[src/rtl/dcache_lsu.sv]
// Load/store unit: turns byte-addressed byte/halfword/word requests into
// word-indexed cache accesses, with read-modify-write for sub-word stores.
module dcache_lsu #(
    parameter int ADDR_W = 8
) (
    input  logic              clk_i,
    input  logic              rst_i,
    input  logic              req_i,
    input  logic              we_i,
    input  logic [1:0]        size_i,
    input  logic              unsigned_i,
    input  logic [ADDR_W-1:0] addr_i,
    input  logic [31:0]       wdata_i,
    output logic [31:0]       rdata_o,
    output logic              ready_o,
    output logic              misalign_o,
    output logic              busy_o,
    output logic [ADDR_W-3:0] cache_addr_o,
    output logic [31:0]       cache_dato_o,
    output logic              cache_memwrite_o,
    output logic              cache_memread_o,
    input  logic [31:0]       cache_dato_i
);

    typedef enum logic [2:0] {IDLE, RD, WR, RMW_RD, RMW_WR} state_t;

    state_t      state;
    logic [1:0]  size_q;
    logic        uns_q;
    logic [1:0]  lane_q;
    logic [31:0] wdata_q;
    logic [31:0] merged_q;

    logic        misalign;
    logic [7:0]  byte_v;
    logic [15:0] half_v;
    logic [31:0] load_v;
    logic [31:0] merge_v;

    assign misalign = (size_i == 2'b11) ||
                      (size_i == 2'b01 && addr_i[0]) ||
                      (size_i == 2'b10 && addr_i[1:0] != 2'b00);

    assign byte_v = cache_dato_i[{lane_q, 3'b000} +: 8];
    assign half_v = cache_dato_i[{lane_q[1], 4'b0000} +: 16];

    always_comb begin
        case (size_q)
            2'b00:   load_v = {{24{~uns_q & byte_v[7]}}, byte_v};
            2'b01:   load_v = {{16{~uns_q & half_v[15]}}, half_v};
            default: load_v = cache_dato_i;
        endcase
    end

    always_comb begin
        merge_v = cache_dato_i;
        if (size_q == 2'b00)
            merge_v[{lane_q, 3'b000} +: 8] = wdata_q[7:0];
        else
            merge_v[{lane_q[1], 4'b0000} +: 16] = wdata_q[15:0];
    end

    // Strobes are qualified by reset so a reset landing mid-RMW never writes.
    assign cache_memread_o  = !rst_i && (state == RD || state == RMW_RD);
    assign cache_memwrite_o = !rst_i && (state == WR || state == RMW_WR);

    always_comb begin
        cache_dato_o = 32'd0;
        if (!rst_i) begin
            if (state == WR)
                cache_dato_o = wdata_q;
            else if (state == RMW_WR)
                cache_dato_o = merged_q;
        end
    end

    always_ff @(posedge clk_i) begin
        if (rst_i) begin
            state        <= IDLE;
            size_q       <= 2'b00;
            uns_q        <= 1'b0;
            lane_q       <= 2'b00;
            wdata_q      <= 32'd0;
            merged_q     <= 32'd0;
            rdata_o      <= 32'd0;
            ready_o      <= 1'b0;
            misalign_o   <= 1'b0;
            busy_o       <= 1'b0;
            cache_addr_o <= '0;
        end else begin
            ready_o    <= 1'b0;
            misalign_o <= 1'b0;
            case (state)
                IDLE: begin
                    if (req_i) begin
                        size_q  <= size_i;
                        uns_q   <= unsigned_i;
                        lane_q  <= addr_i[1:0];
                        wdata_q <= wdata_i;
                        if (misalign) begin
                            ready_o    <= 1'b1;
                            misalign_o <= 1'b1;
                        end else begin
                            busy_o       <= 1'b1;
                            cache_addr_o <= addr_i[ADDR_W-1:2];
                            if (!we_i)
                                state <= RD;
                            else if (size_i == 2'b10)
                                state <= WR;
                            else
                                state <= RMW_RD;
                        end
                    end
                end
                RD: begin
                    rdata_o <= load_v;
                    ready_o <= 1'b1;
                    busy_o  <= 1'b0;
                    state   <= IDLE;
                end
                RMW_RD: begin
                    merged_q <= merge_v;
                    state    <= RMW_WR;
                end
                WR, RMW_WR: begin
                    ready_o <= 1'b1;
                    busy_o  <= 1'b0;
                    state   <= IDLE;
                end
                default: begin
                    busy_o <= 1'b0;
                    state  <= IDLE;
                end
            endcase
        end
    end

endmodule

[config.mk]
export PLATFORM = ihp-sg13g2
export DESIGN_NAME = dcache_lsu
export DESIGN_NICKNAME = d
export VERILOG_FILES = /design/src/rtl/dcache_lsu.sv
export SDC_FILE = /design/constraint.sdc
export NUM_CORES = 1
export LEC_CHECK = 0
export ABC_AREA = 1
export BUFFER_PORTS_ARGS = -buffer_cell sg13g2_buf_2
export CORE_MARGIN = 30
export CORE_UTILIZATION = 39
export DETAILED_ROUTE_END_ITERATION = 6
export SLEW_MARGIN = 20
export SYNTH_ARGS = -nofsm -noshare
export SYNTH_HDL_FRONTEND = slang
export SYNTH_SLANG_ARGS = --single-unit
[constraint.sdc]
create_clock -name clk_i -period 1.1 [get_ports clk_i]
set_input_delay 0.055 -clock clk_i [delete_from_list [all_inputs] [get_ports clk_i]]
set_output_delay 0.055 -clock clk_i [all_outputs]
set_load 0.03 [all_outputs]
# After elaboration in Yosys (flattened, before gate mapping)
# Index checks and enable logic that the tools add are counted.
[word_totals]
output_inout_bits = 75
ff_bits = 113
inputBits = 79
elab_cells = 71
[op_classes]
eq_ne = 10
n_bitwise = 6
shifts = 6
n_addsub = 2
n_mux = 18
n_reduce_logical = 18
[op_table]
columns = ["operator", "count"]
rows = [
  ["$mux 32", 4],
  ["$bwmux 32", 2],
  ["$pmux 32 s2", 1],
  ["$shift 16x7->32 const A", 1],
  ["$shift 8x7->32 const A", 1],
  ["$shiftx 16x7->32", 1],
  ["$shiftx 32x6->16", 1],
  ["$shiftx 32x6->8", 1],
  ["$shiftx 8x7->32", 1],
  ["$neg 5->7", 2],
  ["$eq 3x2->1 const B", 2],
  ["$mux 3", 2],
  ["$pmux 3 s2", 1],
  ["$reduce_and 3->1", 2],
  ["$mux 1", 5],
  ["$eq 2x1->1 const B", 2],
  ["$eq 2x2->1 const B", 2],
  ["$logic_and 1x1->1", 4],
  ["$logic_or 1x1->1", 4],
  ["$ne 2x2->1 const B", 2],
  ["$not 1->1", 4],
  ["$pmux 1 s2", 2],
  ["$reduce_and 2->1", 2],
  ["$eq 3x1->1 const B", 1],
  ["other kinds (9)", 10],
]

# Depth between registers and ports, before layout
# Gate-level depths: netlist of run 1.
[depth]
depth_word = 7
mapped_depth = 12
depth_no_buf = 9

# Worst setup path after synthesis of run 1
# OpenSTA, ideal clock, no wires.
[synth_path]
path_kind = "flip-flop to flip-flop"
start = "register lane_q[1]"
end = "register rdata_o[16]"
slack_ns = 0.058
t_required_ns = 0.982
t_arrival_ns = 0.925
setup_ns = 0.118
synth_period_minus_slack_ns = 1.042
path_buffers = 3
stages_incl_launch_ff = 13
path_cell_list = "dfrbpq_1 buf_8 inv_8 nand2_2 nor2_2 nor2_1 nand2_2 nand3_1 buf_8 nand2_2 buf_8 nor2b_2 nor2b_2"
[synth_via]
elab_chain_cells = 3
elab_cells_between_ends = 5
cone_classes = "shift (2); mux (1); bitwise (2)"
[synth_rtl]
columns = ["item", "line_no", "text"]
rows = [
  ["start: declaration", "30", "logic [1:0] lane_q;"],
  ["start signal: assignment", "98", "lane_q <= addr_i[1:0];"],
  ["$shiftx 32x6->16 or $shiftx 32x6->8 (tied branches)", "45, 44", ""],
  ["$and 1x1->1, on equally long branches", "50, 49", ""],
  ["$pmux 32 s2 (*)", "48", "case (size_q)"],
  ["end signal: assignment", "116", "rdata_o <= load_v;"],
  ["end: declaration", "14", "output logic [31:0] rdata_o,"],
]
# Every way passes the cells marked *; elsewhere a longest branch is shown, timed or not.
# A chain may end at the register's enable or synchronous reset.

# Worst setup path in the final report of run 1
[layout_path]
start = "register state[2]"
end = "output cache_dato_o[19]"
[layout_via]
elab_chain_cells = 4
elab_cells_between_ends = 5
cone_classes = "eq/ne (2); mux (3)"
[layout_rtl]
columns = ["item", "line_no", "text"]
rows = [
  ["start: declaration", "27", "state_t state;"],
  ["start signal: assignment", "79", "state <= IDLE;"],
  ["start signal: assignment", "107", "state <= RD;"],
  ["start signal: assignment", "109", "state <= WR;"],
  ["$eq 3x3->1", "72", "else if (state == RMW_WR)"],
  ["$mux 32", "72", ""],
  ["$mux 32 (*)", "70", "if (state == WR)"],
  ["$mux 32 (*)", "69", "if (!rst_i) begin"],
  ["end: declaration", "19", "output logic [31:0] cache_dato_o,"],
]
# Marked as above.

==> results.md, run 1 <==
- Root buffer cell: buf_8
- First-pass GRT wire length: 52000 um
- Combinational fraction of design power: between 10% and 20%
- Cell row count: 45
- Post-synthesis register bit count: 113
- Clk buf depth: 3
- RSZ-0062 raised after global routing: true
- NumNets Final: 1374
- CTS sink count: about 110
- Layout area overhead: 52.1%
- DRC: 0
- IO Port Bufs: around 150
- Post-Synthesis Cells: between 800 and 900
- CP startpoint: state[2]$_SDFFE_PP0P_
- Worst R2R Path Depth: 10
- Min Tclk post-route: 1390 ps
- Clock power frac: a little under half
- Internal power: roughly 11 mW
- Core footprint: ~30000 um^2
- Share of layout cells above drive strength 1: 25.9%
- Switching Share: 20.1%
- Largest net degree at the start of global routing: 17
- First-pass detailed-route iteration total: 5
- CP required: between 1000 and 1500 ps
- Peak VDD IR: approximately 19000 uV
- Slew Limit Fails: 0
- GRT overflow: 0
- Critical Path Fanout Max: 8
- Max-fanout violation count: 1
- Max incr delay on CP: 180 ps
- Routability cong.: roughly 0.54
- Vias in the first global route: between 7000 and 8000
- Clock Latency Late Sink: between 300 and 400 ps
- Crit path DAT: around 1300 ps
- Initial DRC count: roughly 520
- Cell family with most CP delay: buffers and inverters
- Cell taking the most area after synthesis: dfrbpq_1
- Most common cell in the netlist: a21oi_1
- YS warnings: 1
- Initial core utilization: 40.0%
- Psw: approximately 2.7 mW
- Detail Route Antenna Nets: 0
- Netlist Area Pre-Place: around 12000 um^2
- Fmax achieved: between 0.7 and 0.8 GHz
- Worst path cell trace: buf_2 > nand3_1 > inv_2 > buf_8 > buf_16 > buf_16 > a22oi_1 > nor2_1 > buf_4
- Initial antenna violation count: 0
- R2r startpoint: state[2]$_SDFFE_PP0P_
- Top area cells in the synthesized netlist: dfrbpq_1, a21oi_1, o21ai_1
- Diode count: 0
- WL Metal2: about 19000 um
- Final worst-path setup slack: -290 ps
- Vias: 7498
- Max-Cap Viols: 0
- CTS buffer count: a little under 50
- Vias per cell: about 5.7
- Crit path launch type: register
- Fillers: between 1500 and 2000
- Period utilization: 126%
- Synth top cells by count: a21oi_1, dfrbpq_1, o21ai_1
- Violations in the final reports: max-fanout violations, negative setup slack
- Power Density: 753 nW/um^2
- Htree depth: 5
- CTS clk-pin slew, worst paths: 30 ps
- Worst slew margin: 92.2%
- Synth Flop Type: dfrbpq_1
- Final setup viols: 89
- Static leakage: between 800 and 900 nW
- Synth unique cells: 24
- Worst R2R End: rdata_o[16]$_SDFFE_PP0P_
- Post-DR wirelength/cell: between 20 and 30 um
- DR WL Metal3: ~15000 um
- Sum of buffers and inverters on the critical path: 6
- Crit-path slowest cell: dfrbpq_1
- Uppermost layer routed: Metal5
- Max Clock Skew: 11.0 ps
- Slew @ Worst Pin: around 190 ps
- Yosys top cell area share: 47.0%
- CTS tree: done
- Die width: 234 um
- Final hold violations: 0
- Critical Path Sink: cache_dato_o[19]
- Flop-to-flop setup slack: -120 ps
- Routed wl Metal4: ~1700 um
- Dpl hpwl: about 28000 um
- Total power: approximately 14 mW
- Status: finished with violations
- Chip height: around 230 um
- CP Class: register to output port
- Tap Count: 0
- Final core utilization: between 60% and 70%
- Routed wire length: 35900 um
- Die Area: around 55000 um^2
- Hold Crit Class: input pin to register
- Sequential share of the synthesized area: about 47%
- Top cell by count, worst path: buf_16
- WP depth: 9
- Seq pwr share: between 40% and 50%
- GRT Total Usage: 8.49%
- Critical Path End Type: output port
- Io pins: between 150 and 200
- Synthesized area per cell: ~14 um^2
cell usage in the layout (no fill, tap or decap), types with 65 or more instances in the layout:
| master | synthesis | routed |
|---|---|---|
| a22oi_1 | 66 | 66 |
| inv_1 | 89 | 96 |
| tiehi | 1 | 113 |
| dfrbpq_1 | 113 | 110 |
| o21ai_1 | 98 | 98 |
| buf_2 | 17 | 184 |
| nor2_1 | 81 | 78 |
| buf_1 | 47 | 72 |
| a21oi_1 | 144 | 137 |
| nand2_1 | 69 | 65 |
per-stage QoR:
step | setup TNS (ps) | worst slack, ps | cell area (um^2) | cells | hold WS, ps
detailed placement | -1080 | -137 | 14600 | 1163 | 235
global route | -17030 | -394 | 17900 | 1308 | 55.5
CTS | -9860 | -298 | 17600 | 1307 | 24.8
floorplan | 0 | 57.7 | 12600 | 949 | 154
global placement | -13.3 | -10.9 | 14600 | 1162 | 229
finish | -10220 | -290 | 17900 | 1308 | 80.7
worst register-to-register path, stage delays in order, from the launching register on:
cell and delay, ps:
dfrbpq_1 170, buf_1 90, nor2_2 80, buf_2 100, nand2_2 80, buf_4 100
buf_8 80, buf_4 90, buf_8 80, a21oi_1 90, nor2b_2 140
layer usage:
metal   track usage, %  vias to the layer above
Metal5               0                        -
Metal4          0.0639                       10
Metal3            13.2                      247
Metal2            21.6                     3460
Metal1               -                     3781
state kept, by name (all words and copies together) (netlist names), 2 cells and up:
| register | flops |
|---|---|
| size_q | 2 |
| merged_q | 32 |
| lane_q | 2 |
| rdata_o | 32 |
| wdata_q | 32 |
| cache_addr_o | 6 |
| state | 3 |
layout make-up:
class / count / area, um^2 / share of cell area [%]
tie cells: 113 / 820 / 4.58
repair buffers: 365 / 4210 / 23.5
inverters: 93 / 553 / 3.09
multi-input cells: 560 / 5210 / 29.1
flip-flops and latches: 113 / 5540 / 30.9
clock inverters: 15 / 81.6 / 0.456
clock buffers: 49 / 1500 / 8.39
worst min path at each step:
stage | to | from | slack (ps) | depth (start not counted)
6_report | rdata_o[0]$_SDFFE_PP0P_ | cache_dato_i[0] | 80 | 5
5_1_grt | rdata_o[0]$_SDFFE_PP0P_ | cache_dato_i[0] | 60 | 5
4_1_cts | rdata_o[3]$_SDFFE_PP0P_ | cache_dato_i[3] | 20 | 5
3_5_place_dp | state[1]$_SDFFE_PP0P_ | we_i | 240 | 3
3_3_place_gp | state[1]$_SDFFE_PP0P_ | we_i | 230 | 3
2_1_floorplan | state[1]$_SDFFE_PP0P_ | we_i | 150 | 2
kinds of logic (layout without fill, tap and decap cells):
| kind of cell | Yosys count | count (layout) | synth area share, % |
|---|---|---|---|
| AOI/OAI and AO/OA | 325 | 325 | 26.8 |
| buffers and inverters | 163 | 522 | 9.62 |
| DFF | 113 | 113 | 47.0 |
| other | 1 | 113 | 0.0616 |
| and+or+nand+nor | 235 | 235 | 16.5 |
power groups by stage:
stage | sequential [mW] | clock (mW) | combinational [mW]
after floorplan | 5.97 | 0 | 0.703
after global routing | 5.92 | 6.39 | 1.63
after CTS | 5.90 | 6.14 | 1.42
final | 5.91 | 6.09 | 1.50
after global placement | 5.94 | 0 | 1.25
after detailed placement | 5.94 | 0 | 1.26
what timing repair did:
action                                 4_1_cts  5_1_grt
setup buffers                               16        8
setup endpoints to repair                   40      138
resized for setup                           28       70
endpoints found under the hold margin       83        0
pin swaps                                    8       28
hold buffers                                64        0
Note: power is estimated with default switching activity, not from simulation.
==> run 2: changes to the inputs <==
--- a/config.mk
+++ b/config.mk
@@ -10,6 +10,7 @@
 export CORE_MARGIN = 30
 export CORE_UTILIZATION = 39
 export DETAILED_ROUTE_END_ITERATION = 6
+export SKIP_CTS_REPAIR_TIMING = 1
 export SLEW_MARGIN = 20
 export SYNTH_ARGS = -nofsm -noshare
 export SYNTH_HDL_FRONTEND = slang
==> constraint.sdc (replaced) <==
create_clock -name clk_i -period 1.1 [get_ports clk_i]
set_input_delay 0.165 -clock clk_i [delete_from_list [all_inputs] [get_ports clk_i]]
set_output_delay 0.165 -clock clk_i [all_outputs]
set_load 0.03 [all_outputs]
==> run 2 against run 1 <==
  * The flow still finishes with violations (max-fanout violations, negative setup slack)
  * Clock power hardly changed
  * Via count is 3.1% lower
  * Clock skew shrank 4.5 ps
  * Core utilization is 2.4 points lower
  * Die area did not move
  * Global-route usage down 0.15 points
  * Highest routed layer unchanged
  * Total power is 0.49% lower
  * Sequential power about the same
  * Clock-buffer cell count is the same
  * Design area shrank 3.9%
==> results.md, run 2 (synthesis gave the netlist of run 1 again) <==
- DRC: 0
- Max Clock Skew: roughly 6.5 ps
- NumNets Final: 1348
- Cell row count: 45
- Power Density: 780 nW/um^2
- Placed Instances: ~1200
- Post-DR wirelength/cell: 27.6 um
- Max-Cap Viols: 0
- Routability cong.: 0.527
- Post-DP Area: roughly 15000 um^2
- Most common cell after layout, fill and taps aside: buf_2
- Final Cell Area: 17200 um^2
- Final core utilization: 58.4%
- Critical Path End Type: output port
- Slew @ Worst Pin: approximately 250 ps
- Clk buf depth: 3
- Multi-input combinational cell area: 5150 um^2
- Root buffer cell: buf_8
- GR Util Metal2: 20.7%
- Detail Route Antenna Nets: 0
- Static leakage: 884 nW
- GRT overflow: 0
- Biggest registers after layout: merged_q: 32 flops, rdata_o: 32 flops, wdata_q: 32 flops
- CTS tree: done
- Violations in the final reports: max-fanout violations, negative setup slack
- Final setup viols: 33
- Period utilization: 132%
- IO Port Bufs: approximately 150
- Dpl hpwl: between 20000 and 30000 um
- Largest net degree at the start of global routing: 17
- Worst slew margin: approximately nine tenths
- First-pass detailed-route iteration total: 5
- Crit path DAT: around 1300 ps
- Max-fanout violation count: 1
- Total power: about 13 mW
- Final cell count without fillers: 1282
- Busiest grt layer: Metal2
- Final worst-path setup slack: -349 ps
- Io pins: 154
- Share of layout cells above drive strength 1: 25.2%
- Diode count: 0
- Chip height: around 230 um
- Core footprint: a little under 30000 um^2
- RSZ-0062 raised after global routing: true
- Slew Limit Fails: 0
- Initial antenna violation count: 0
- Status: finished with violations
- Vias in the first global route: 7085
- Die width: between 200 and 250 um
- Routed wl Metal4: 1670 um
- CP required: between 900 and 1000 ps
- CTS sink count: between 100 and 150
- GRT Metal3 Usage: 13.1%
- Vias per cell: about 5.7
- Commonest cells after routing, fill and taps aside: buf_2, a21oi_1, tiehi
- Hold Crit Class: input pin to register
- Critical Path Fanout Max: 7
- WHS: between 10 and 15 ps
- Final hold violations: 0
- Die Area: approximately 55000 um^2
- Fillers: 1658
- CTS buffer count: 49
- Peak VDD IR: ~23000 uV
- Tap Count: 0
- GRT Total Usage: under 10%
- First-pass GRT wire length: about 50000 um
- Fmax achieved: around 0.69 GHz
- Clock Latency Late Sink: about 370 ps
- Layout area overhead: 46.2%
- WL Metal2: 18600 um
- CTS clk-pin slew, worst paths: about 20 ps
- Crit path launch type: register
- Min Tclk post-route: 1450 ps
- Vias: ~7300
- CP Class: register to output port
- DR WL Metal3: ~15000 um
- Htree depth: 5
- Metal4 GRT Util: less than 1%
- Initial DRC count: approximately 500
- Flip-flop and latch area: around 5500 um^2
- Routed wire length: 35400 um
- Initial core utilization: between 30% and 40%
[run 2: per-stage QoR]
stage	TNS [ps]	setup WS (ps)
after floorplan	0	37.5
after CTS	-11470	-401
after global routing	-13240	-444
final	-9370	-349
after global placement	0	13.2
after detailed placement	-3.23	-2.35
[run 2: worst max-delay path, stage by stage, from the launching register on]
cell      delay (ps)
dfrbpq_2         190
inv_4             30
nand3_1          120
inv_2             80
buf_8            110
buf_8             80
a22oi_1           70
nor2_1            90
buf_2            140
[run 2: final timing paths]
check	from	endpoint	slack, ps	cells after the start
hold reg to reg	wdata_q[18]$_SDFFE_PP0P_	wdata_q[18]$_SDFFE_PP0P_	280	2
hold / removal	wdata_i[27]	wdata_q[27]$_SDFFE_PP0P_	10	3
setup reg to reg	state[2]$_SDFFE_PP0P_	wdata_q[10]$_SDFFE_PP0P_	10	6
setup / recovery	state[0]$_SDFFE_PP0P_	cache_dato_o[24]	-350	8
[run 2: power breakdown]
part | internal (mW) | switching, mW
clock network | 4.34 | 1.75
registers | 5.81 | 0.0991
logic | 0.569 | 0.862
total | 10.7 | 2.71
[run 2: metal layers]
layer | part of all wire, % | vias up
Metal4 | 4.7 | 10
Metal3 | 43 | 226
Metal2 | 52 | 3295
Metal5 | 0.19 | -
Metal1 | - | 3735
[run 2: area by class of cell]
cell class | instances | share of cell area (%)
Inverter | 93 | 3.16
Timing Repair Buffer | 339 | 20.8
Clock inverter | 15 | 0.474
Clock buffer | 49 | 8.73
Sequential cell | 113 | 32.2
Multi-Input combinational cell | 560 | 29.9
Tie cell | 113 | 4.76
==> run 3: changes to the inputs <==
--- a/config.mk
+++ b/config.mk
@@ -6,10 +6,11 @@
 export NUM_CORES = 1
 export LEC_CHECK = 0
 export ABC_AREA = 1
-export BUFFER_PORTS_ARGS = -buffer_cell sg13g2_buf_2
 export CORE_MARGIN = 30
 export CORE_UTILIZATION = 39
 export DETAILED_ROUTE_END_ITERATION = 6
+export DONT_BUFFER_PORTS = 1
+export HOLD_SLACK_MARGIN = 0.05
 export SKIP_CTS_REPAIR_TIMING = 1
 export SLEW_MARGIN = 20
 export SYNTH_ARGS = -nofsm -noshare
==> run 3 against run 2 <==
  * The flow finishes with violations (negative hold slack, max-fanout violations, negative setup slack)
  * Design area barely moved
  * Global-route usage fell by 0.20 points
  * Combinational power fell by 13%
  * First-iteration DRC count fell by 12%
  * Critical path type unchanged
  * Critical endpoint is now cache_dato_o[15]
  * Largest cell class unchanged
  * Largest power group unchanged
  * Highest routed layer unchanged
==> results.md, run 3 (synthesis gave the netlist of run 1 again) <==
- Fmax achieved: approximately 0.7 GHz
- NumNets Final: 1249
- Worst slew margin: between 90% and 100%
- RSZ-0062 raised after global routing: true
- Seq pwr share: 45.0%
- Htree depth: 5
- Largest net degree at the start of global routing: 63
- Crit path DAT: around 1300 ps
- CTS clk-pin slew, worst paths: around 20 ps
- Layout area overhead: 46.1%
- Routed wl Metal4: between 2000 and 2500 um
- Clock power frac: ~46%
- First-pass detailed-route iteration total: 5
- Critical Path Fanout Max: 8
- Post-DP Area: between 10000 and 15000 um^2
- GRT overflow: 0
- DRC: 0
- Chip height: 234 um
- Dpl hpwl: 27400 um
- Root buffer cell: buf_8
- Violations in the final reports: negative hold slack, max-fanout violations, negative setup slack
- Initial antenna violation count: 0
- Diode count: 0
- Core footprint: a little under 30000 um^2
- Share of layout cells above drive strength 1: 20.0%
- Io pins: between 150 and 200
- Fillers: between 1500 and 2000
- Uppermost layer routed: Metal5
- WL Metal2: approximately 18000 um
- Max-fanout violation count: 1
- CP required: between 900 and 1000 ps
- Hold Crit Class: input pin to register
- Crit path launch type: register
- Detail Route Antenna Nets: 0
- Slew @ Worst Pin: between 150 and 200 ps
- CP Class: register to output port
- Max-Cap Viols: 0
- Clk buf depth: 3
- Peak VDD IR: 11700 uV
- Total power: ~13 mW
- Internal power: 10.7 mW
- Final core utilization: slightly below 60%
- Die Area: 54700 um^2
- Flip-flop and latch area: between 5000 and 6000 um^2
- Final hold violations: 28
- DR WL Metal3: 15300 um
- IO Port Bufs: 0
- Cell row count: 45
- Most common cell after layout, fill and taps aside: a21oi_1
- Power Density: between 700 and 800 nW/um^2
- Slew Limit Fails: 0
- Switching Share: about a fifth
- Combinational fraction of design power: a little under a tenth
- Multi-input combinational cell area: 5300 um^2
- Final worst-path setup slack: -327 ps
- Min Tclk post-route: between 1000 and 1500 ps
- First-pass GRT wire length: about 49000 um
- Initial DRC count: approximately 440
- Vias per cell: slightly below 6
- Routed wire length: 35400 um
- Critical Path End Type: output port
- Status: finished with violations
- Initial core utilization: around two fifths
- CTS buffer count: 49
- Routability cong.: 0.532
- Max Clock Skew: roughly 23 ps
- Period utilization: 130%
- Vias: roughly 7000
- WHS: -130 ps
- GRT Total Usage: just over 8%
- Biggest registers after layout: merged_q: 32 flops, rdata_o: 32 flops, wdata_q: 32 flops
- Static leakage: about 910 nW
- CTS sink count: roughly 110
- CTS tree: done
- Final setup viols: 63
- Die width: ~230 um
- Commonest cells after routing, fill and taps aside: a21oi_1, tiehi, dfrbpq_1
- Tap Count: 0
- Psw: 2.64 mW
- Post-DR wirelength/cell: ~30 um
- Vias in the first global route: roughly 6600
- Clock Latency Late Sink: around 380 ps
- Final Cell Area: approximately 17000 um^2
## run 3: changes by cell type in the layout (fill, tap and decap cells not counted), moves of 6 or more
cell and delta:
buf_2 -155, nor2_2 +30, nor3_1 -6, nor2_1 -30, buf_1 -12, dlygate4sd3_1 +30
buf_4 +6, nor3_2 +6, buf_8 +31
## run 3: through the flow
step           setup slack, ps  cells  TNS [ps]
2_1_floorplan             37.5    949         0
3_3_place_gp              5.47   1050         0
3_5_place_dp             -23.4   1052     -23.4
4_1_cts                   -394   1116    -12080
5_1_grt                   -432   1183    -17890
6_report                  -327   1183    -10180
## run 3: power by group through the flow
stage / Clock (mW) / Combinational (mW) / Sequential (mW)
after CTS: 6.12 / 1.02 / 6.00
after floorplan: 0 / 0.703 / 5.97
final: 6.07 / 1.24 / 6.00
after global placement: 0 / 0.998 / 6.04
after global routing: 6.39 / 1.37 / 6.01
after detailed placement: 0 / 1.01 / 6.04
## run 3: worst paths after layout
path,startpoint,depth (start not counted),slack [ps],endpoint
setup / recovery,state[1]$_SDFFE_PP0P_,9,-330,cache_dato_o[15]
setup reg to reg,state[1]$_SDFFE_PP0P_,9,-100,cache_addr_o[5]$_SDFFE_PP0P_
hold reg to reg,wdata_q[28]$_SDFFE_PP0P_,2,280,wdata_q[28]$_SDFFE_PP0P_
hold / removal,rst_i,1,-130,cache_addr_o[0]$_SDFFE_PP0P_
## run 3: layer usage
layer	vias up	track usage [%]
Metal4	2	0.367
Metal3	250	12.7
Metal5	-	0
Metal2	3217	20.3
Metal1	3547	-
## run 3: cell type report
type                            count  share of cell area (%)
Inverter                           93                    3.10
Sequential cell                   113                    32.2
Timing Repair Buffer              240                    20.0
Multi-Input combinational cell    560                    30.8
Clock inverter                     15                   0.474
Clock buffer                       49                    8.74
Tie cell                          113                    4.76
## run 3: worst max-delay path, cell delays in order (launching register included)
cell      delay (ps)
dfrbpq_2         190
inv_2             40
nor2_2            80
nand2_2           70
inv_2             40
buf_8             90
buf_2            110
a22oi_1           90
nor2_2            90
buf_8            100
